File: config.mk
export PLATFORM = asap7
export DESIGN_NAME = fdiv
export DESIGN_NICKNAME = d
export VERILOG_FILES = /design/src/rtl/fpu_pkg.sv /design/src/rtl/fdiv_lzc.sv /design/src/rtl/fdiv.sv
export SDC_FILE = /design/constraint.sdc
export NUM_CORES = 1
export LEC_CHECK = 0
export BUFFER_PORTS_ARGS = -buffer_cell BUFx2_ASAP7_75t_R
export CAP_MARGIN = 20
export CORE_MARGIN = 2
export CORE_UTILIZATION = 52
export CORNER = WC
export DETAILED_ROUTE_END_ITERATION = 8
export HOLD_SLACK_MARGIN = 6.0
export PLACE_DENSITY_LB_ADDON = 0.15
export REMOVE_ABC_BUFFERS = 1
export SLEW_MARGIN = 20
export SYNTH_ARGS = -nofsm -noshare
export SYNTH_HDL_FRONTEND = slang
export SYNTH_SLANG_ARGS = --single-unit
File: constraint.sdc
# times in ps, capacitances in fF
create_clock -name clk -period 870 [get_ports clk]
set_clock_uncertainty 15 [all_clocks]
set_input_delay 174 -clock clk [delete_from_list [all_inputs] [get_ports clk]]
set_output_delay 174 -clock clk [all_outputs]
set_load 5 [all_outputs]
File: src/rtl/fpu_pkg.sv
// Shared constants and FSM state type for the binary32 divider.
package fpu_pkg;

  localparam int EXP_W = 8;
  localparam int MAN_W = 23;
  localparam int BIAS  = 127;
  localparam int ITERS = 26;
  localparam logic [31:0] QNAN = 32'h7fc00000;

  typedef enum logic [2:0] {
    S_IDLE,
    S_PREP,
    S_DIV,
    S_ROUND,
    S_DONE
  } state_t;

endpackage

File: src/rtl/fdiv_lzc.sv
// Leading-zero counter for 24-bit significands; an all-zero input returns 24.
module fdiv_lzc (
  input  logic [23:0] a,
  output logic [4:0]  cnt
);

  always_comb begin
    cnt = 5'd24;
    for (int i = 0; i < 24; i++) begin
      if (a[i]) cnt = 5'(23 - i);
    end
  end

endmodule

File: src/rtl/fdiv.sv
// Iterative binary32 divider with a fixed 29-cycle accept-to-result latency.
// Define FDIV_SUBNORMAL_EN for subnormal inputs/results; otherwise they flush to signed zero.
module fdiv
  import fpu_pkg::*;
(
  input  logic        clk,
  input  logic        rst,
  input  logic        in_valid,
  output logic        in_ready,
  input  logic [31:0] x1,
  input  logic [31:0] x2,
  output logic        out_valid,
  input  logic        out_ready,
  output logic [31:0] y
);

  // state   | meaning
  // S_IDLE  | waiting for operands, in_ready=1
  // S_PREP  | unpack, classify, exponent difference
  // S_DIV   | 26 restoring iterations, one quotient bit each
  // S_ROUND | phase 0 normalise/denormalise, phase 1 round and pack
  // S_DONE  | result held until out_ready

  state_t            state;
  logic [31:0]       a_r, b_r, spec_y_r;
  logic              sgn_r, spec_r, phase_r, stk_r;
  logic signed [9:0] exp_r;
  logic [MAN_W:0]    m2_r;
  logic [25:0]       rem_r, q_r, sig_r;
  logic [4:0]        cnt_r;

  logic [EXP_W-1:0]  e1f, e2f;
  logic [MAN_W-1:0]  f1, f2;
  logic              nan1, nan2, inf1, inf2, zero1, zero2, sgn, spec;
  logic [MAN_W:0]    m1, m2;
  logic signed [9:0] ex1, ex2, exq;
  logic [31:0]       spec_y;

  assign e1f = a_r[30:23];
  assign e2f = b_r[30:23];
  assign f1  = a_r[22:0];
  assign f2  = b_r[22:0];

`ifdef FDIV_SUBNORMAL_EN
  logic [4:0] lz1, lz2;
  fdiv_lzc u_lzc1 (.a({1'b0, f1}), .cnt(lz1));
  fdiv_lzc u_lzc2 (.a({1'b0, f2}), .cnt(lz2));
`endif

  always_comb begin
    nan1 = (e1f == 8'hff) && (f1 != '0);
    nan2 = (e2f == 8'hff) && (f2 != '0);
    inf1 = (e1f == 8'hff) && (f1 == '0);
    inf2 = (e2f == 8'hff) && (f2 == '0);
`ifdef FDIV_SUBNORMAL_EN
    zero1 = (e1f == '0) && (f1 == '0);
    zero2 = (e2f == '0) && (f2 == '0);
    m1  = (e1f == '0) ? ({1'b0, f1} << lz1) : {1'b1, f1};
    m2  = (e2f == '0) ? ({1'b0, f2} << lz2) : {1'b1, f2};
    ex1 = (e1f == '0) ? 10'sd1 - $signed({5'd0, lz1}) : $signed({2'b00, e1f});
    ex2 = (e2f == '0) ? 10'sd1 - $signed({5'd0, lz2}) : $signed({2'b00, e2f});
`else
    zero1 = (e1f == '0);
    zero2 = (e2f == '0);
    m1  = {1'b1, f1};
    m2  = {1'b1, f2};
    ex1 = $signed({2'b00, e1f});
    ex2 = $signed({2'b00, e2f});
`endif
    exq    = ex1 - ex2 + $signed(10'(BIAS));
    sgn    = a_r[31] ^ b_r[31];
    spec   = 1'b1;
    spec_y = QNAN;
    if (nan1 || nan2 || (zero1 && zero2) || (inf1 && inf2)) spec_y = QNAN;
    else if (inf1 || zero2)                                 spec_y = {sgn, 8'hff, 23'd0};
    else if (zero1 || inf2)                                 spec_y = {sgn, 31'd0};
    else                                                    spec   = 1'b0;
  end

  // The single shared subtractor; bit 25 set means the trial subtraction borrowed.
  logic [25:0] diff;
  assign diff = rem_r - {2'b00, m2_r};

  logic [25:0]       sn, sig_n;
  logic signed [9:0] en, exp_n;
  logic              stk_n;
`ifdef FDIV_SUBNORMAL_EN
  logic signed [9:0] sh;
  logic [4:0]        shc;
  logic [51:0]       wide;
`endif

  always_comb begin
    sn    = q_r[25] ? q_r : {q_r[24:0], 1'b0};
    en    = q_r[25] ? exp_r : exp_r - 10'sd1;
    sig_n = sn;
    exp_n = en;
    stk_n = (rem_r != '0);
`ifdef FDIV_SUBNORMAL_EN
    sh    = 10'sd1 - en;
    shc   = (sh > 10'sd27) ? 5'd27 : sh[4:0];
    wide  = {sn, 26'd0} >> shc;
    if (en < 10'sd1) begin
      sig_n = wide[51:26];
      stk_n = stk_n | (wide[25:0] != '0);
      exp_n = '0;
    end
`endif
  end

  logic [23:0]       mant, mf;
  logic              rup;
  logic [24:0]       rnd;
  logic signed [9:0] ef;
  logic [31:0]       res;

  always_comb begin
    mant = sig_r[25:2];
    rup  = sig_r[1] & (sig_r[0] | stk_r | mant[0]);
    rnd  = {1'b0, mant} + {24'd0, rup};
    mf   = rnd[24] ? rnd[24:1] : rnd[23:0];
    ef   = rnd[24] ? exp_r + 10'sd1 : exp_r;
    // A subnormal that rounds up into the hidden bit becomes the smallest normal.
    if (ef == 10'sd0 && mf[23]) ef = 10'sd1;
    res = {sgn_r, ef[7:0], mf[22:0]};
    if (ef >= 10'sd255) res = {sgn_r, 8'hff, 23'd0};
`ifndef FDIV_SUBNORMAL_EN
    if (exp_r < 10'sd1) res = {sgn_r, 31'd0};
`endif
    if (spec_r) res = spec_y_r;
  end

  always_ff @(posedge clk) begin
    if (rst) begin
      state     <= S_IDLE;
      in_ready  <= 1'b1;
      out_valid <= 1'b0;
      y         <= '0;
      phase_r   <= 1'b0;
      cnt_r     <= '0;
    end else begin
      case (state)
        S_IDLE: if (in_valid && in_ready) begin
          a_r      <= x1;
          b_r      <= x2;
          in_ready <= 1'b0;
          state    <= S_PREP;
        end
        S_PREP: begin
          sgn_r    <= sgn;
          spec_r   <= spec;
          spec_y_r <= spec_y;
          exp_r    <= exq;
          m2_r     <= m2;
          rem_r    <= {2'b00, m1};
          q_r      <= '0;
          cnt_r    <= '0;
          state    <= S_DIV;
        end
        S_DIV: begin
          if (!diff[25]) begin
            rem_r <= {diff[24:0], 1'b0};
            q_r   <= {q_r[24:0], 1'b1};
          end else begin
            rem_r <= {rem_r[24:0], 1'b0};
            q_r   <= {q_r[24:0], 1'b0};
          end
          cnt_r <= cnt_r + 5'd1;
          if (cnt_r == 5'(ITERS - 1)) begin
            phase_r <= 1'b0;
            state   <= S_ROUND;
          end
        end
        S_ROUND: if (!phase_r) begin
          sig_r   <= sig_n;
          stk_r   <= stk_n;
          exp_r   <= exp_n;
          phase_r <= 1'b1;
        end else begin
          y         <= res;
          out_valid <= 1'b1;
          state     <= S_DONE;
        end
        S_DONE: if (out_ready) begin
          out_valid <= 1'b0;
          in_ready  <= 1'b1;
          state     <= S_IDLE;
        end
        default: state <= S_IDLE;
      endcase
    end
  end

endmodule

### Word-level counts from Yosys, hierarchy flattened

Index checks and enable logic that the tools add are counted.

* $add $sub $neg: 7
* magnitude comparators: 2
* eq/ne operators: 13
* mux-type cells: 31
* bitwise operators: 6
* reduce and logical (&&, ||, !) cells: 38

Operator list (count)
* 26-bit one-hot mux with 2 select lines: 2
* 32-bit 2-to-1 mux: 3
* 31-bit 2-to-1 mux: 2
* 23-bit zero test: 2
* 23-bit nonzero test: 2
* 10-bit 2-to-1 mux: 4
* 26-bit 2-to-1 mux: 1
* 26-bit nonzero test: 1
* 26-bit by 24-bit subtractor with 26-bit output: 1
* 24-bit by 1-bit adder with 25-bit output: 1
* 25-bit 2-to-1 mux: 1
* 24-bit 2-to-1 mux: 1
* 10-bit one-hot mux with 2 select lines: 1
* 8-bit equality test, second input constant: 2
* 8-bit zero test: 2
* 3-bit one-hot mux with 5 select lines: 1
* 3-bit 2-to-1 mux: 4
* 2-bit != test, second input constant: 6
* 3-bit AND reduction: 4
* 10-bit by 2-bit adder with 10-bit output, second input constant: 1
* 9-bit by 8-bit adder with 10-bit output, second input constant: 1
* 10-bit by 9-bit greater-or-equal comparator with 1-bit output, second input constant: 1
* 10-bit zero test: 1
* 10-bit by 2-bit less-than comparator with 1-bit output, second input constant: 1
* other kinds (21): 51

* flip-flop bits (word level): 253
* input bits: 68
* output and inout port bits: 34
* word-level logic and storage cells: 117

### Depth between registers and ports, before layout

Gate-level depths: netlist of the first run.

* word-level depth: 12
* depth in mapped cells: 14
* mapped depth without buffers: 14

### Worst setup path after synthesis of the first run

OpenSTA, ideal clock, no wires.

* kind: reg2reg
* from: reg b_r[23]
* to: reg exp_r[8]
* library setup time: 9.3 ps
* data arrival time: 678.4 ps
* required time: 845.7 ps
* slack: 167.3 ps
* cell stages (with the launch flop): 15
* buffers on the path: 0
* period minus slack after synthesis: 702.7 ps
* cells stage by stage: DFFHQNx1 > INVx1 > NAND2x1 > MAJx2 > MAJx2 > MAJx2 > FAx1 > XNOR2x2 > XNOR2x2 > OR4x1 > NOR2x1 > OR2x2 > XNOR2x2 > AO22x1 > AO21x1

* word-level cells in the longest chain between the ends: 3

RTL lines
* from (decl): line fdiv.sv:25 `logic [31:0] a_r, b_r, spec_y_r;`
* from (signal assigned): line fdiv.sv:145 `b_r <= x2;`
* 8-bit by 8-bit subtractor with 9-bit output: line fdiv.sv:70 `exq = ex1 - ex2 + $signed(10'(BIAS));`
* 9-bit by 8-bit adder with 10-bit output: line fdiv.sv:70
* 10-bit one-hot mux with 2 select lines: line fdiv.sv:142 `case (state)`
* to (signal assigned): line fdiv.sv:153 `exp_r <= exq;`
* to (signal assigned): line fdiv.sv:177 `exp_r <= exp_n;`
* to (decl): line fdiv.sv:27 `logic signed [9:0] exp_r;`

No other way between the ends.
A chain may end at the register's enable or synchronous reset.

### Worst setup path after layout of the first run

* from: reg m2_r[0]
* to: reg rem_r[2]

* word-level cells in the longest chain between the ends: 3

RTL lines
* from (decl): line fdiv.sv:28 `logic [MAN_W:0] m2_r;`
* from (signal assigned): line fdiv.sv:154 `m2_r <= m2;`
* 26-bit by 24-bit subtractor with 26-bit output: line fdiv.sv:82 `assign diff = rem_r - {2'b00, m2_r};`
* 26-bit 2-to-1 mux: line fdiv.sv:161 `if (!diff[25]) begin`
* 26-bit one-hot mux with 2 select lines: line fdiv.sv:142
* to (signal assigned): line fdiv.sv:155 `rem_r <= {2'b00, m1};`
* to (signal assigned): line fdiv.sv:162 `rem_r <= {diff[24:0], 1'b0};`
* to (signal assigned): line fdiv.sv:165 `rem_r <= {rem_r[24:0], 1'b0};`
* to (decl): line fdiv.sv:29 `logic [25:0] rem_r, q_r, sig_r;`

No other way between the ends.

==> reports/summary.txt, run 1 <==
Cells after Synth = 1451
Die area = 518 um2
Nature of the critical path endpoint = register
Critical path's slowest cell = NOR3x1
Slew HR = 26.7%
Hold Path Class = input pin to register
Gr ovfl total = 0
Total of fill cells in the finished design = 1901
Crit path kind = register to register
Crit path DAT = 869 ps
Worst vdd ir = 2120 uV
Max-cap violation count = 0
Design Power = 1.29 mW
Die width = 22.8 um
Top_reg_cell synth = DFFHQNx1
PwrDens = 6640 mW/mm2
Vias per std cell = 7.68
Row Count = 68
Syn Area/Cell = 0.126 um2
CTS Buf Count = 29
Post_cts resized = 0
TNS Setup = 0 ps
Min Tclk post-route = 756 ps
Status = complete, no violations
Slew Viols, Final = 0
Sequential element share of the synthesized area = 35.7%
CTS tree = built
Port Buffers = 101
Antenna diode count = 0
Critical Path, Cell by Cell = INVx1, AND2x2, FAx1, MAJx2, OA211x2, OR2x2, NAND3x1, AOI211x1, NOR3x1, OA21x2, OA222x2
Final setup violation count = 0
Pleak = 2250 nW
Die Ht = 22.8 um
HPWL Detailed = 2710 um
DRT iter0 DRCs = 329
Setup WS pre-CTS = 113 ps
GRT Resource Usage Total = 8.14%
Total wire length = 3590 um
Crit Path Max Fanout = 14
Top post-synthesis cells by area = DFFHQNx1, AO21x1, NAND2x1
Vias = 12500
Clock Latency Late Sink = 151 ps
Fin crit share = 86.8%
YS warnings = 1
Final hold vios = 0
# DRC = 0
Hold-fix buffers, CTS = 0
Async S/R FF share, synth = 0%
Worst EP required = 983 ps
H-Tree Depth = 1
Area Growth Syn to Fin = 5.85%
Most frequent cell after synthesis = DFFHQNx1
Distinct cells, synth = 45
Top-area cell type share of the netlist area = 35.7%
Most frequent cells after synthesis = DFFHQNx1, INVx1, AO21x1, NAND2x1, BUFx2
CTS Sinks = 224
Clock Pin Slew Worst Setup and Hold Paths = 23 ps
RSZ-0062 raised after global routing = false
Slew at the pin closest to its max-slew limit = 235 ps
Largest net degree at the start of global routing = 37
DRT antenna net count = 0
First-pass GRT wire length = 5670 um
Slowest stage delay, CP = 131 ps
Inst Count DP = 1581
Fin cells = 1633
Post-Syn Area = 183 um2
Routability cong. = 0.579
Vias in the first global route = 11500
Yosys top cell by area = DFFHQNx1
# nets final = 1549
Crit start category = register
#FFs+latches synth = 224
Setup WS post-layout = 114 ps
DR pass1 iterations = 4
FMAX = 1320 MHz
CTS Buffer Depth = 3
Clk root buf = BUFx4
Initial core utilization = 53.4%
Wire per inst = 2.20 um
Total core area = 343 um2
Number of setup buffers added after CTS = 0
I/O pin cnt = 102
Ratio of cells with drive above 1 in the final layout = 30.2%
logic make-up (layout without fill, tap and decap cells):
family,after synthesis,after routing,share of synthesized area (%)
buffers and inverters,291,337,9.30
adders and majority gates,19,19,1.56
DFF,224,224,35.7
xor gates and xnor gates,60,60,5.26
AOI/OAI and AO/OA,433,433,26.9
and+or+nand+nor,424,424,21.3
power by group:
part / internal [mW] / switching [mW]
combinational: 0.339 / 0.288
sequential: 0.362 / 0.0928
clock: 0.117 / 0.0856
total: 0.818 / 0.467
routing by layer:
layer	wire (um)	GRT usage, %
M6	0	0
M4	273	1.82
M7	0	0
M3	1800	17.4
M2	1400	18.1
M5	124	1.95
worst max-delay path: cells and delay by family, from the launching register on:
family	cells	cell delay, ps
adder cells (fa/ha/maj)	2	94
AND/OR/NAND/NOR	4	254
AO/OA/AOI/OAI	4	245
buffers and inverters	1	34
flip-flops	1	90
final cells by class:
| cell class | count | area (um2) | share of cell area [%] |
|---|---|---|---|
| clock buffer | 51 | 7.16 | 3.69 |
| clock inverter | 1 | 0.117 | 0.0602 |
| inverter | 160 | 7.03 | 3.63 |
| multi-input combinational | 936 | 101 | 52.0 |
| sequential | 224 | 65.3 | 33.7 |
| tap | 136 | 3.97 | 2.05 |
| timing repair buffer | 125 | 9.46 | 4.88 |
state kept, by name, summed over array words and instances, names as in the netlist, 10 cells and up:
| register | flops |
|---|---|
| y | 32 |
| b_r | 32 |
| exp_r | 10 |
| rem_r | 26 |
| a_r | 32 |
| q_r | 26 |
| m2_r | 23 |
| sig_r | 26 |
stage by stage:
step,utilization (%),hold slack [ps],area (um2)
global placement,54.3,60.4,186
floorplan,-,57.2,173
finish,56.5,40.2,194
detailed placement,54.4,61.9,186
global route,56.5,26.0,194
CTS,56.5,33.0,194
final timing paths:
| kind | startpoint | to | slack [ps] | cells after the start |
|---|---|---|---|---|
| max reg2reg | m2_r[0] | rem_r[2] | 114 | 11 |
| max | m2_r[0] | rem_r[2] | 114 | 11 |
| min reg2reg | spec_y_r[31] | spec_y_r[31] | 62 | 1 |
| min | x1[7] | a_r[7] | 40 | 2 |
placed cells by master (no fill, tap or decap), drive strengths merged, types with 24 or more instances in the layout:
cell type and n:
DFFHQN 224, BUF 176, INV 161, AO21 152
NAND2 118, NOR2 85, AO32 56, OA211 54
XNOR2 54, AND2 48, OA21 48, AND3 38
OR3 36, AND4 33, AOI21 32, OR2 24
(Power assumes the default switching activity.)
==> run 2, diff against run 1 <==
--- a/config.mk
+++ b/config.mk
@@ -8,11 +8,12 @@
 export BUFFER_PORTS_ARGS = -buffer_cell BUFx2_ASAP7_75t_R
 export CAP_MARGIN = 20
 export CORE_MARGIN = 2
-export CORE_UTILIZATION = 52
+export CORE_UTILIZATION = 60
 export CORNER = WC
+export CTS_BUF_LIST = BUFx4_ASAP7_75t_R BUFx8_ASAP7_75t_R
 export DETAILED_ROUTE_END_ITERATION = 8
 export HOLD_SLACK_MARGIN = 6.0
-export PLACE_DENSITY_LB_ADDON = 0.15
+export PLACE_DENSITY = 0.82
 export REMOVE_ABC_BUFFERS = 1
 export SLEW_MARGIN = 20
 export SYNTH_ARGS = -nofsm -noshare
==> reports/summary.txt, run 2 (same netlist as run 1, synthesis figures left out) <==
Crit start category = register
Slew HR = 28.2% (+1.5 points)
Number of setup buffers added after CTS = 0 (unchanged)
CTS Buf Count = 27 (-6.9%)
Clock Latency Late Sink = 146 ps (-5 ps)
Hold Path Class = input pin to register
Status = complete, no violations
Critical path's slowest cell = OR3x1
Vias = 12700 (+1.0%)
Total wire length = 3480 um (-3.1%)
Final setup violation count = 0 (unchanged)
Vias in the first global route = 11600 (+1.5%)
DRT iter0 DRCs = 331 (+0.61%)
Nature of the critical path endpoint = register
# nets final = 1543 (-0.39%)
Worst vdd ir = 2590 uV (+22%)
Worst EP required = 988 ps (+4 ps)
Port Buffers = 101 (unchanged)
Ratio of cells with drive above 1 in the final layout = 29.9% (-0.28 points)
Gate power share = 48.9% (about the same)
Routability cong. = 0.578 (-0.14%)
Crit path top cell by count = OA211x2
Multi-input logic area = 101 um2 (unchanged)
Crit path buf inv count = 2 (+1)
PwrDens = 6690 mW/mm2 (+0.81%)
Fin crit share = 87.8% (+1.0 points)
FMAX = 1310 MHz (-1.1%)
Hold-fix buffers, CTS = 0 (unchanged)
Critical Path, Cell by Cell = INVx1, AND2x2, FAx1, MAJx2, OA211x2, OR2x2, NAND3x1, AOI211x1, OR3x1, BUFx6f, AO221x1, OA211x2
Slowest stage delay, CP = 96 ps (-35 ps)
Largest net degree at the start of global routing = 67 (+81%)
Fin util = 64.3% (+7.9 points)
DRT antenna net count = 0 (unchanged)
Total core area = 300 um2 (-12%)
Post_cts resized = 0 (unchanged)
Die area = 461 um2 (-11%)
CTS Buffer Depth = 3 (unchanged)
H-Tree Depth = 1 (unchanged)
Gr ovfl total = 0 (unchanged)
HPWL Detailed = 2620 um (-3.3%)
Antenna diode count = 0 (unchanged)
Pleak = 2240 nW (-0.27%)
Slew at the pin closest to its max-slew limit = 230 ps (-4.74 ps)
Slew Viols, Final = 0 (unchanged)
Cell Int Power = 0.821 mW (+0.45%)
First-pass GRT wire length = 5540 um (-2.3%)
Clk root buf = BUFx4
Min Tclk post-route = 764 ps (+8.74 ps)
# DRC = 0 (unchanged)
CTS Sinks = 224 (unchanged)
DR pass1 iterations = 4 (unchanged)
Clock Pin Slew Worst Setup and Hold Paths = 24 ps (about the same)
Die Ht = 21.5 um (-5.7%)
Vias per std cell = 7.82 (+1.9%)
RSZ-0062 raised after global routing = false
Switching Fraction = 36.4% (+0.089 points)
Switching power = 0.471 mW (+0.83%)
Top Family by Delay on Critical Path = compound AO/OA/AOI/OAI gates
I/O pin cnt = 102 (unchanged)
Die width = 21.5 um (-5.7%)
Flop pwr share = 35.2% (-0.2 points)
Max-cap violation count = 0 (unchanged)
CTS tree = built
Initial core utilization = 60.9% (+7.6 points)
Area Growth Syn to Fin = 5.62%
Clock network fraction of total power = 15.9% (about the same)
Row Count = 64 (-5.9%)
FF+latch area = 65.3 um2 (unchanged)
Crit path DAT = 882 ps (+13 ps)
Final hold vios = 0 (unchanged)
Wire per inst = 2.15 um (-2.3%)
Largest regs = a_r (32), b_r (32), y (32)
GRT Resource Usage Total = 8.84% (+0.70 points)
Most frequent cells in the layout = DFFHQNx1, INVx1, AO21x1
Commonest non-fill, non-tap cell in the layout = DFFHQNx1
Total of fill cells in the finished design = 1551 (-18%)
Crit path kind = register to register
Crit Path Max Fanout = 19 (+5)
Worst hold slack = 44.5 ps (+4.35 ps)
run 2: changes by cell type in the layout (fill, tap and decap cells not counted), moves of 3 or more:
| cell | before | now |
|---|---|---|
| INVx2 | 2 | 7 |
| INVx3 | 0 | 4 |
| BUFx3 | 5 | 2 |
| BUFx8 | 26 | 36 |
| BUFx2 | 125 | 114 |
| BUFx4f | 11 | 1 |
run 2: power by group through the flow:
stage	registers, mW	logic (mW)	clock network [mW]
after floorplan	0.446	0.570	0
after global placement	0.462	0.619	0
after detailed placement	0.463	0.627	0
after CTS	0.454	0.629	0.208
after global routing	0.461	0.660	0.216
final	0.455	0.633	0.206
run 2: final timing paths:
check | slack [ps] | cells past startpoint | start | end
max | 106 | 12 | m2_r[0] | rem_r[19]
min | 45 | 2 | x2[21] | b_r[21]
max reg2reg | 106 | 12 | m2_r[0] | rem_r[19]
min reg2reg | 61 | 1 | spec_y_r[31] | spec_y_r[31]
run 2: routing by layer:
| layer | routed length (um) | global-route usage [%] | vias up |
|---|---|---|---|
| M2 | 1230 | 18.8 | 6836 |
| M4 | 321 | 2.03 | 117 |
| M3 | 1780 | 19.3 | 665 |
| M6 | 0 | 0 | 0 |
| M5 | 146 | 2.40 | 0 |
| M1 | - | - | 5048 |
| M7 | 0 | 0 | - |
run 2: worst register-to-register path: stages (launching register included):
cell	delay, ps
DFFHQNx1	90
INVx1	35
AND2x2	40
FAx1	37
MAJx2	57
OA211x2	54
OR2x2	48
NAND3x1	35
AOI211x1	76
OR3x1	96
BUFx6f	57
AO221x1	55
OA211x2	56
run 2: area by class of cell:
| class | instances | area share (%) |
|---|---|---|
| Sequential cell | 224 | 33.8 |
| Timing Repair Buffer | 121 | 4.74 |
| Multi-Input combinational cell | 936 | 52.1 |
| Inverter | 160 | 3.63 |
| Clock buffer | 41 | 3.52 |
| Tap cell | 128 | 1.93 |
| Clock inverter | 9 | 0.302 |
run 2: stage by stage:
step           setup WS [ps]  cells  setup TNS, ps  total power, mW  cell area, um2
3_3_place_gp             135   1567              0             1.08             186
2_1_floorplan           -351   1320         -23120             1.02             173
5_1_grt                 85.6   1619              0             1.34             193
6_report                 106   1619              0             1.29             193
3_5_place_dp             118   1567              0             1.09             186
4_1_cts                  109   1617              0             1.29             193
==> run 3, diff against run 2 <==
--- a/config.mk
+++ b/config.mk
@@ -7,13 +7,16 @@
 export LEC_CHECK = 0
 export BUFFER_PORTS_ARGS = -buffer_cell BUFx2_ASAP7_75t_R
 export CAP_MARGIN = 20
+export CELL_PAD_IN_SITES_DETAIL_PLACEMENT = 1
+export CELL_PAD_IN_SITES_GLOBAL_PLACEMENT = 1
 export CORE_MARGIN = 2
-export CORE_UTILIZATION = 60
+export CORE_UTILIZATION = 50
 export CORNER = WC
 export CTS_BUF_LIST = BUFx4_ASAP7_75t_R BUFx8_ASAP7_75t_R
 export DETAILED_ROUTE_END_ITERATION = 8
 export HOLD_SLACK_MARGIN = 6.0
-export PLACE_DENSITY = 0.82
+export MAX_ROUTING_LAYER = M5
+export PLACE_DENSITY = 0.85
 export REMOVE_ABC_BUFFERS = 1
 export SLEW_MARGIN = 20
 export SYNTH_ARGS = -nofsm -noshare
==> constraint.sdc (replaced) <==
# times in ps, capacitances in fF
create_clock -name clk -period 870 [get_ports clk]
set_clock_uncertainty 15 [all_clocks]
set_input_delay 174 -clock clk [delete_from_list [all_inputs] [get_ports clk]]
set_output_delay 174 -clock clk [all_outputs]
set_load 0.5 [all_outputs]
==> reports/summary.txt, run 3 (same netlist as run 1, synthesis figures left out) <==
Status = complete, no violations
DR pass1 iterations = 4 (unchanged)
Ratio of cells with drive above 1 in the final layout = 30.3% (+0.37 points)
First-pass GRT wire length = 6090 um (+9.9%)
# nets final = 1550 (+0.45%)
Die area = 535 um2 (+16%)
Total core area = 360 um2 (+20%)
Final setup violation count = 0 (unchanged)
M3 Wirelength = 1960 um (+9.9%)
Fin cells = 1639 (+1.2%)
WL M2 = 1460 um (+19%)
HPWL Detailed = 2910 um (+11%)
Pleak = 2270 nW (+1.5%)
Crit path kind = register to register
Vias per std cell = 7.65 (-2.2%)
Clock Pin Slew Worst Setup and Hold Paths = 25 ps (about the same)
Inst Count DP = 1585 (+1.1%)
Fin util = 54.1% (-10 points)
Worst vdd ir = 2010 uV (-23%)
Crit path DAT = 878 ps (-4 ps)
I/O pin cnt = 102 (unchanged)
Worst EP required = 982 ps (-5 ps)
CTS Sinks = 224 (unchanged)
Post_cts resized = 0 (unchanged)
Crit start category = register
Routability cong. = 0.631 (+9.1%)
Final hold vios = 0 (unchanged)
Area Growth Syn to Fin = 6.54%
Max-cap violation count = 0 (unchanged)
PwrDens = 6710 mW/mm2 (+0.21%)
Commonest non-fill, non-tap cell in the layout = DFFHQNx1
Nature of the critical path endpoint = register
CTS Buffer Depth = 3 (unchanged)
Initial core utilization = 50.8% (-10 points)
Slew at the pin closest to its max-slew limit = 238 ps (+7.75 ps)
# DRC = 0 (unchanged)
Antenna diode count = 0 (unchanged)
Total of fill cells in the finished design = 2447 (+58%)
Hold-fix buffers, CTS = 0 (unchanged)
Row Count = 70 (+9.4%)
DRT iter0 DRCs = 309 (-6.6%)
CTS Buf Count = 28 (+3.7%)
TNS Setup = 0 ps (unchanged)
Die Ht = 23.1 um (+7.8%)
Gr ovfl total = 0 (unchanged)
Vias = 12500 (-0.95%)
Total wire length = 3840 um (+10%)
GRT Resource Usage Total = 11.0% (+2.2 points)
Most frequent cells in the layout = DFFHQNx1, INVx1, AO21x1
Wire per inst = 2.34 um (+9.0%)
Slew Viols, Final = 0 (unchanged)
Slew HR = 25.7% (-2.4 points)
RSZ-0062 raised after global routing = false
M4 wire len = 275 um (-14%)
Vias in the first global route = 12200 (+4.6%)
Largest net degree at the start of global routing = 35 (-48%)
Port Buffers = 101 (unchanged)
Clock Latency Late Sink = 154 ps (+7 ps)
Largest regs = a_r (32), b_r (32), y (32)
H-Tree Depth = 1 (unchanged)
CTS tree = built
Min Tclk post-route = 765 ps (+1.15 ps)
Crit Path Max Fanout = 14 (-5)
Die width = 23.1 um (+7.8%)
Fin crit share = 88.0% (+0.13 points)
DRT antenna net count = 0 (unchanged)
Hold Path Class = input pin to register
Clk root buf = BUFx4
FMAX = 1310 MHz (-0.15%)
Number of setup buffers added after CTS = 0 (unchanged)
[run 3: final cells by class]
type | count | area [um2] | area share [%]
Multi-Input combinational cell | 936 | 101 | 51.6
Clock buffer | 48 | 7.60 | 3.90
Clock inverter | 4 | 0.525 | 0.269
Timing Repair Buffer | 127 | 9.77 | 5.01
Sequential cell | 224 | 65.3 | 33.5
Tap cell | 140 | 4.08 | 2.09
Inverter | 160 | 7.03 | 3.60
[run 3: critical path: stages, from the launching register on]
cell and delay, ps:
DFFHQNx1 91, INVx1 33, AND2x2 40, FAx1 37
MAJx2 57, OA211x2 54, OR2x2 48, NAND3x1 34
AOI211x1 74, NOR3x1 135, OA21x2 70, OA222x2 49
[run 3: worst paths after layout]
kind | from | endpoint | slack (ps) | cells past startpoint
max | m2_r[0] | rem_r[2] | 105 | 11
min | x1[29] | a_r[29] | 36 | 2
max reg2reg | m2_r[0] | rem_r[2] | 105 | 11
min reg2reg | spec_y_r[31] | spec_y_r[31] | 62 | 1
[run 3: stage by stage]
| stage | worst slack (ps) | power (mW) | area (um2) | hold slack [ps] |
|---|---|---|---|---|
| 2_1_floorplan | -351 | 1.02 | 173 | 57.2 |
| 3_3_place_gp | 132 | 1.08 | 186 | 59.6 |
| 3_5_place_dp | 117 | 1.10 | 187 | 62.8 |
| 4_1_cts | 114 | 1.31 | 195 | 29.6 |
| 5_1_grt | 86.0 | 1.36 | 195 | 21.5 |
| 6_report | 105 | 1.31 | 195 | 36.0 |
[run 3: routing by layer]
layer | track usage, % | share of wire (%)
M2 | 18.3 | 38
M3 | 18.3 | 51
M4 | 2.10 | 7.2
M5 | 2.08 | 3.9
M6 | - | 0
M7 | - | 0
[run 3: where the power goes]
part	switching, mW	internal (mW)
combinational	0.294	0.339
clock	0.0865	0.131
sequential	0.0934	0.362
